## src/rtl/weekday_seg_scanner_if.sv

```systemverilog
// Control and display bus of the weekday set-day unit.
// master: calendar/board side. slave: the scanner.
interface weekday_seg_scanner_if #(
  parameter int unsigned NUM_DIGITS = 3
);
  logic                  day_tick;
  logic                  load_en;
  logic [2:0]            load_day;
  logic                  set_mode;
  logic                  set_inc;
  logic                  set_dec;
  logic [2:0]            day_out;
  logic [6:0]            seg;
  logic [NUM_DIGITS-1:0] digit_en;

  modport master (
    output day_tick, load_en, load_day, set_mode, set_inc, set_dec,
    input  day_out, seg, digit_en
  );

  modport slave (
    input  day_tick, load_en, load_day, set_mode, set_inc, set_dec,
    output day_out, seg, digit_en
  );
endinterface

```

## src/rtl/weekday_seg_scanner.sv

```systemverilog
// Weekday register with a time-multiplexed seven-segment display
// of its three-letter abbreviation, plus blinking manual-set mode.
module weekday_seg_scanner #(
  parameter int unsigned NUM_DIGITS = 3,
  parameter int unsigned SCAN_DIV   = 1000,
  parameter int unsigned BLINK_DIV  = 50000,
  parameter bit          ACTIVE_LOW = 1'b0
) (
  input  logic                 clk_i,
  input  logic                 rst_i,
  weekday_seg_scanner_if.slave bus
);

  localparam int unsigned IDX_W   = (NUM_DIGITS > 1) ? $clog2(NUM_DIGITS) : 1;
  localparam int unsigned SCAN_W  = (SCAN_DIV > 1) ? $clog2(SCAN_DIV) : 1;
  localparam int unsigned BLINK_W = $clog2(BLINK_DIV);

  localparam logic [IDX_W-1:0]   IDX_LAST   = IDX_W'(NUM_DIGITS - 1);
  localparam logic [SCAN_W-1:0]  SCAN_LAST  = SCAN_W'(SCAN_DIV - 1);
  localparam logic [BLINK_W-1:0] BLINK_LAST = BLINK_W'(BLINK_DIV - 1);
  localparam logic [BLINK_W-1:0] BLINK_HALF = BLINK_W'(BLINK_DIV / 2);

  localparam logic [6:0] G_M = 7'b1110110;
  localparam logic [6:0] G_O = 7'b1111110;
  localparam logic [6:0] G_N = 7'b0010101;
  localparam logic [6:0] G_T = 7'b0001111;
  localparam logic [6:0] G_U = 7'b0111110;
  localparam logic [6:0] G_E = 7'b1001111;
  localparam logic [6:0] G_W = 7'b0101010;
  localparam logic [6:0] G_D = 7'b0111101;
  localparam logic [6:0] G_H = 7'b0110111;
  localparam logic [6:0] G_F = 7'b1000111;
  localparam logic [6:0] G_R = 7'b0000101;
  localparam logic [6:0] G_I = 7'b0110000;
  localparam logic [6:0] G_S = 7'b1011011;
  localparam logic [6:0] G_A = 7'b1110111;

  logic [2:0]            day_q,   day_d;
  logic [IDX_W-1:0]      idx_q,   idx_d;
  logic [SCAN_W-1:0]     cnt_q,   cnt_d;
  logic [BLINK_W-1:0]    blink_q, blink_d;
  logic [6:0]            seg_q,   seg_d;
  logic [NUM_DIGITS-1:0] en_q,    en_d;

  logic [2:0] day_inc_c;
  logic [2:0] day_dec_c;
  logic       blank_c;

  // Letter k of the abbreviation for the given day; day 7 never occurs.
  function automatic logic [6:0] glyph(input logic [2:0] day, input logic [IDX_W-1:0] idx);
    logic [20:0] word;
    logic [1:0]  k;
    k = 2'(idx);
    case (day)
      3'd0:    word = {G_M, G_O, G_N};
      3'd1:    word = {G_T, G_U, G_E};
      3'd2:    word = {G_W, G_E, G_D};
      3'd3:    word = {G_T, G_H, G_U};
      3'd4:    word = {G_F, G_R, G_I};
      3'd5:    word = {G_S, G_A, G_T};
      3'd6:    word = {G_S, G_U, G_N};
      default: word = '0;
    endcase
    case (k)
      2'd0:    glyph = word[20:14];
      2'd1:    glyph = word[13:7];
      default: glyph = word[6:0];
    endcase
  endfunction

  assign day_inc_c = (day_q == 3'd6) ? 3'd0 : day_q + 3'd1;
  assign day_dec_c = (day_q == 3'd0) ? 3'd6 : day_q - 3'd1;
  assign blank_c   = bus.set_mode && (blink_q >= BLINK_HALF);

  // Day update: load beats set mode beats the calendar tick.
  always_comb begin
    day_d = day_q;
    if (bus.load_en) begin
      if (bus.load_day != 3'd7) day_d = bus.load_day;
    end else if (bus.set_mode) begin
      if (bus.set_inc && !bus.set_dec)      day_d = day_inc_c;
      else if (bus.set_dec && !bus.set_inc) day_d = day_dec_c;
    end else if (bus.day_tick) begin
      day_d = day_inc_c;
    end
  end

  // Scan, blink and display next-state.
  always_comb begin
    cnt_d   = (cnt_q == SCAN_LAST) ? '0 : cnt_q + SCAN_W'(1);
    idx_d   = idx_q;
    if (cnt_q == SCAN_LAST) idx_d = (idx_q == IDX_LAST) ? '0 : idx_q + IDX_W'(1);
    blink_d = '0;
    if (bus.set_mode) blink_d = (blink_q == BLINK_LAST) ? '0 : blink_q + BLINK_W'(1);
    seg_d   = blank_c ? 7'b0 : glyph(day_q, idx_q);
    en_d    = NUM_DIGITS'(1) << idx_q;
  end

  always_ff @(posedge clk_i) begin
    if (rst_i) begin
      day_q   <= '0;
      idx_q   <= '0;
      cnt_q   <= '0;
      blink_q <= '0;
      seg_q   <= {7{ACTIVE_LOW}};
      en_q    <= {NUM_DIGITS{ACTIVE_LOW}};
    end else begin
      day_q   <= day_d;
      idx_q   <= idx_d;
      cnt_q   <= cnt_d;
      blink_q <= blink_d;
      seg_q   <= seg_d ^ {7{ACTIVE_LOW}};
      en_q    <= en_d ^ {NUM_DIGITS{ACTIVE_LOW}};
    end
  end

  assign bus.day_out  = day_q;
  assign bus.seg      = seg_q;
  assign bus.digit_en = en_q;

endmodule

```

## src/flat_wrapper.sv

```systemverilog
// flat-port wrapper written by rule: the top's interface ports become plain ports
module weekday_seg_scanner_flat 
#(
  parameter int unsigned NUM_DIGITS = 3,
  parameter int unsigned SCAN_DIV   = 1000,
  parameter int unsigned BLINK_DIV  = 50000,
  parameter bit          ACTIVE_LOW = 1'b0
)
  (clk_i, rst_i, bus_day_tick, bus_load_en, bus_load_day, bus_set_mode, bus_set_inc, bus_set_dec, bus_day_out, bus_seg, bus_digit_en);
  weekday_seg_scanner_if #(.NUM_DIGITS(NUM_DIGITS)) bus_i ();
  input  logic clk_i;
  input  logic rst_i;
  input wire logic [$bits(bus_i.day_tick)-1:0] bus_day_tick;
  input wire logic [$bits(bus_i.load_en)-1:0] bus_load_en;
  input wire logic [$bits(bus_i.load_day)-1:0] bus_load_day;
  input wire logic [$bits(bus_i.set_mode)-1:0] bus_set_mode;
  input wire logic [$bits(bus_i.set_inc)-1:0] bus_set_inc;
  input wire logic [$bits(bus_i.set_dec)-1:0] bus_set_dec;
  output wire logic [$bits(bus_i.day_out)-1:0] bus_day_out;
  output wire logic [$bits(bus_i.seg)-1:0] bus_seg;
  output wire logic [$bits(bus_i.digit_en)-1:0] bus_digit_en;
  assign bus_i.day_tick = bus_day_tick;
  assign bus_i.load_en = bus_load_en;
  assign bus_i.load_day = bus_load_day;
  assign bus_i.set_mode = bus_set_mode;
  assign bus_i.set_inc = bus_set_inc;
  assign bus_i.set_dec = bus_set_dec;
  assign bus_day_out = bus_i.day_out;
  assign bus_seg = bus_i.seg;
  assign bus_digit_en = bus_i.digit_en;
  weekday_seg_scanner #(.NUM_DIGITS(NUM_DIGITS), .SCAN_DIV(SCAN_DIV), .BLINK_DIV(BLINK_DIV), .ACTIVE_LOW(ACTIVE_LOW)) u_core (.clk_i(clk_i), .rst_i(rst_i), .bus(bus_i));
endmodule
```

## config.mk

```make
export PLATFORM = asap7
export DESIGN_NAME = weekday_seg_scanner_flat
export DESIGN_NICKNAME = d
export VERILOG_FILES = /design/src/rtl/weekday_seg_scanner_if.sv /design/src/rtl/weekday_seg_scanner.sv /design/src/flat_wrapper.sv
export SDC_FILE = /design/constraint.sdc
export NUM_CORES = 1
export LEC_CHECK = 0
export BUFFER_PORTS_ARGS = -buffer_cell BUFx2_ASAP7_75t_R
export CAP_MARGIN = 25
export CORE_MARGIN = 1.2
export CORE_UTILIZATION = 40
export CORNER = TC
export CTS_CLUSTER_DIAMETER = 8
export DETAILED_ROUTE_END_ITERATION = 10
export PLACE_DENSITY_LB_ADDON = 0.05
export RECOVER_POWER = 50
export SLEW_MARGIN = 20
export SYNTH_ARGS = -nofsm -noshare
export SYNTH_HDL_FRONTEND = slang
export SYNTH_SLANG_ARGS = --single-unit
```

## constraint.sdc

```tcl
# times in ps, capacitances in fF
create_clock -name clk_i -period 240 [get_ports clk_i]
set_input_delay 48 -clock clk_i [delete_from_list [all_inputs] [get_ports clk_i]]
set_output_delay 48 -clock clk_i [all_outputs]
set_load 2 [all_outputs]
```

* Word-level counts from Yosys, hierarchy flattened
Cells that the tools add are included.
** Operators by class
- Add/sub/neg operators :: 5
- Order comparisons :: 1
- Equal/unequal tests :: 13
- Shift operators :: 1
- Multiplexer cells :: 11
- Bitwise logic cells :: 1
- Reduce and logical (&&, ||, !) cells :: 12
** Operators by type and width (number)
- $pmux 21 s7 :: 1
- $mux 3 :: 8
- $add 16x1->16 const B :: 1
- $eq 16x16->1 const B :: 1
- $ge 16x15->1 const B :: 1
- $pmux 7 s2 :: 1
- $add 10x1->10 const B :: 1
- $eq 10x10->1 const B :: 1
- $eq 3x3->1 const B :: 3
- $eq 3x2->1 const B :: 2
- $ne 4x2->1 const B :: 1
- $reduce_or 2->1 :: 2
- $add 3x1->3 const B :: 1
- $eq 3x1->1 const B :: 1
- $logic_and 1x1->1 :: 3
- $logic_not 3->1 :: 1
- $ne 3x3->1 const B :: 1
- $reduce_and 3->1 :: 1
- $reduce_bool 3->1 :: 1
- $reduce_or 3->1 :: 1
- $shl 1x2->3 const A :: 1
- $sub 3x1->3 const B :: 1
- $add 2x1->2 const B :: 1
- $eq 2x1->1 const B :: 1
- other kinds (6) :: 7
** Word-level totals
- Register bits :: 41
- Input bits :: 10

* Logic depth before layout (Yosys ltp)
- Depth in word-level cells :: 6
- Gate-level depth with buffers :: 6
- Mapped depth without buffers :: 5

* Least setup slack after synthesis
OpenSTA, ideal clock, no wires.
- Path kind :: register -> register
- From :: register u_core.blink_q[8]
- To :: register u_core.blink_q[15]
- Arrival time :: 258.0 ps
- Required time :: 225.8 ps
- Setup slack :: -32.2 ps
- Stages on the path, launching flop included :: 6
- Period minus slack after synthesis :: 272.2 ps
- Path through :: DFFHQNx1 > OR5x1 > OR4x1 > OR3x1 > XOR2x2 > AND2x4
** Between the ends
- Longest elaborated chain between the ends :: 2
** RTL lines
- start: declaration :: line weekday_seg_scanner.sv:41 : logic [BLINK_W-1:0] blink_q, blink_d;
- start signal: assignment :: line weekday_seg_scanner.sv:111 : blink_q <= blink_d;
- parallel branches: the longest is 2 deep, another holds $add 16x1->16
Several ways; the timed one is not identified.
A chain may end at the register's enable or synchronous reset.

* Worst setup path in the final report
- From :: register u_core.blink_q[0]
- To :: register u_core.blink_q[15]
The elaborated chain is that of the path after synthesis.

==> flow_metrics.py <==
metrics = {
    "detailed_routing": {
        "m2_length_um": 228,
        "drtPass1Iterations": 3,
        "num_vias": 2287,
        "vias_per_cell": 5.92,
        "wl_m3_um": 268,
        "ant_nets": 0,
        "drcViolationCount": 0,
        "first_iter_violations": 61,
        "drt_wl_total_um": 551,
        "wl_m4_um": 33,
        "wl_per_cell_um": 1.43,
    },
    "worst_setup_path": {
        "cp_slowest_stage_delay_ps": 62,
        "critPathLaunchType": "flop",
        "path_class": "reg2reg",
        "endpoint_kind": "flop",
        "cp_max_fo": 4,
        "rrSetupSlack_ps": -27,
        "cp_cell_sequence": "OR5x1, OR4x1, OR3x1, XOR2x2, AND2x4",
        "slowest_stage": "DFFHQNx1",
        "cp.required_ps": 288,
        "cp_data_arrival_time_ps": 315,
    },
    "synthesis": {
        "yosysTopAreaCell": "DFFHQNx1",
        "synth_area_leaders": "DFFHQNx1 38%, NAND2x1 8.4%, AND3x1 7.9%, AO21x1 5.3%, XOR2x2 3.6%",
        "synth_most_common_cell": "DFFHQNx1",
        "yosysSeqAreaShare_pct": 38.4,
        "syn_area_per_cell_um2": 0.126,
        "synth_area_um2": 31.1,
        "synth_top_area_share_pct": 38.4,
        "synth_cell_types": 29,
        "synth_warnings": 1,
        "async_reset_ff_share_pct": 0,
        "netlist_top_cells_count": "41 x DFFHQNx1, 30 x NAND2x1, 28 x AND3x1",
        "synth_cells": 247,
        "dominantRegCellSynth": "DFFHQNx1",
        "ys_seq_elements": 41,
        "synth_nets": 257,
    },
    "grt": {
        "grt_pass1_vias": 2180,
        "grt_pass1_wl_um": 916,
        "track_usage_pct": 5.48,
        "grt_max_degree": 19,
        "grt-ovfl-total": 0,
    },
    "layout": {
        "final_area_um2": 40.1,
        "layout.nets": 331,
        "diodes": 0,
        "num-fill-cells": 430,
        "area_growth_syn_to_layout_pct": 28.7,
        "drive_gt1_share_pct": 42.9,
    },
    "power": {
        "leakage_nw": 40.0,
        "ir_worst_vdd_mv": 4.89,
        "finalPower_uw": 459,
        "power.density_mw_per_mm2": 11400,
    },
    "sta": {
        "drv_slew": 0,
        "timing.setup.tns_ps": -155,
        "fin_crit_ps": 267,
        "timing.hold.ws_ps": 3.14,
        "hold_viol": 0,
        "clock_skew_ps": 6.59,
        "finalCritPeriodShare_pct": 111,
        "fmax_mhz": 3740,
        "worst-slew-pin-transition_ps": 76.4,
        "rsz0062_at_grt": "true",
        "setup-violations-final": 20,
        "slew_headroom_pct": 76.1,
        "setup_ws_ps": -27.2,
    },
    "floorplan": {
        "start_util_pct": 41.2,
        "core-area_um2": 75.6,
        "num_io_pins": 23,
        "fp-row-count": 32,
        "die_w_um": 11.2,
        "dieArea_um2": 126,
        "chipHeight_um": 11.2,
    },
    "clock_network": {
        "clkLatencyLatePin_ps": 58,
        "htree_levels": 2,
        "cts_tree": "built",
        "clk_pin_slew_ps": 43,
        "clock_sinks": 41,
        "cts_buffers": 5,
        "max-clock-path-buffers": 2,
        "clock-root-buffer": "BUFx2",
    },
    "hold_path": {
        "hold_class": "in2reg",
    },
    "place": {
        "port_buffers": 22,
        "dpl-instance-area_um2": 37.6,
        "gp_congestion": 0.556,
        "dp_slack_ps": -19.2,
        "dp_hpwl_um": 422,
    },
    "status": {
        "violations": "setup timing",
        "status": "complete, but fails checks",
    },
    "flow_run": {
        "maxCapViolations": 0,
    },
}
## worst max-delay path, delay by kind of cell (launching register included)
kind | cells | cell delay, ps
and+or+nand+nor | 4 | 160
DFF | 1 | 62
xor gates and xnor gates | 1 | 36
## state kept, by name, summed over array words and instances (netlist names)
name	count
u_core.idx_q	2
u_core.blink_q	16
u_core.bus.digit_en	3
u_core.bus.day_out	3
u_core.bus.seg	7
u_core.cnt_q	10
## final timing paths
check	from	to	cells after the start
worst max-delay path	u_core.blink_q[0]	u_core.blink_q[15]	5
worst max register to register	u_core.blink_q[0]	u_core.blink_q[15]	5
worst min register to register	u_core.cnt_q[8]	u_core.cnt_q[8]	2
worst min-delay path	rst_i	u_core.bus.digit_en[0]	2
## power breakdown
part	switching (mW)	total [mW]	leakage, nW	internal [mW]
Sequential	0.00365	0.214	9.10	0.210
Combinational	0.0440	0.0970	29.6	0.0529
Clock	0.0790	0.148	1.33	0.0686
## cell usage in the layout (no fill, tap or decap)
cell / Yosys / final
DFFHQNx1: 41 / 41
OR5x1: 4 / 4
OR3x1: 10 / 10
OAI21x1: 6 / 6
OA21x2: 6 / 6
AO222x2: 1 / 1
AO21x1: 19 / 19
AND3x1: 28 / 28
BUFx2: 10 / 31
AO22x1: 1 / 1
AOI211x1: 2 / 2
NOR2x1: 5 / 5
BUFx6f: 1 / 4
AND2x4: 3 / 3
AO32x1: 3 / 3
AND3x2: 1 / 1
AND2x2: 11 / 11
OR2x2: 8 / 8
BUFx3: 1 / 48
OAI22x1: 1 / 1
CKINVDCx5p33: 0 / 1
MAJx2: 1 / 1
OR4x1: 7 / 7
XOR2x2: 7 / 7
BUFx24: 0 / 1
AOI21x1: 1 / 1
OA211x2: 9 / 9
NAND2x1: 30 / 30
XNOR2x2: 3 / 3
BUFx4f: 0 / 1
AND4x1: 4 / 4
INVx2: 0 / 1
INVx5: 0 / 1
INVx1: 23 / 22
## layout make-up
| type | count | area (µm²) | share of cell area [%] |
|---|---|---|---|
| Tap cell | 64 | 1.87 | 4.66 |
| Sequential cell | 41 | 12.0 | 29.8 |
| Timing Repair Buffer | 79 | 6.79 | 17.0 |
| Clock inverter | 2 | 0.423 | 1.06 |
| Inverter | 23 | 1.02 | 2.55 |
| Multi-Input combinational cell | 171 | 17.2 | 42.9 |
| Clock buffer | 6 | 0.802 | 2.00 |
## through the flow
| step | std cells | utilization (%) |
|---|---|---|
| floorplan | 247 | - |
| global placement | 364 | 49.8 |
| detailed placement | 364 | 49.8 |
| CTS | 378 | 52.1 |
| global route | 386 | 53.0 |
| finish | 386 | 53.0 |
## logic make-up (layout without fill, tap and decap cells)
| logic type | after synthesis | count (layout) | share of synthesized area (%) |
|---|---|---|---|
| and+or+nand+nor | 111 | 111 | 32.7 |
| xor gates and xnor gates | 10 | 10 | 5.15 |
| DFF | 41 | 41 | 38.4 |
| buffers and inverters | 35 | 110 | 6.32 |
| AOI/OAI and AO/OA | 49 | 49 | 17.0 |
| adders and majority gates | 1 | 1 | 0.422 |
## routing by layer
metal / GRT usage [%] / up-vias / part of all wire, %
M4: 1.67 / 22 / 6.0
M5: 1.56 / 0 / 3.6
M2: 11.7 / 1191 / 41
M1: - / 998 / -
M7: 0 / - / 0
M3: 11.5 / 76 / 49
M6: 0 / 0 / 0
## what timing repair did
item,in CTS,in global routing
resized for setup,1,1
hold buffers,0,0
setup buffers,6,8
endpoints found under the setup margin,27,30
gates cloned,0,0
pin swaps,9,7
Power figures use the tool's default switching activity.
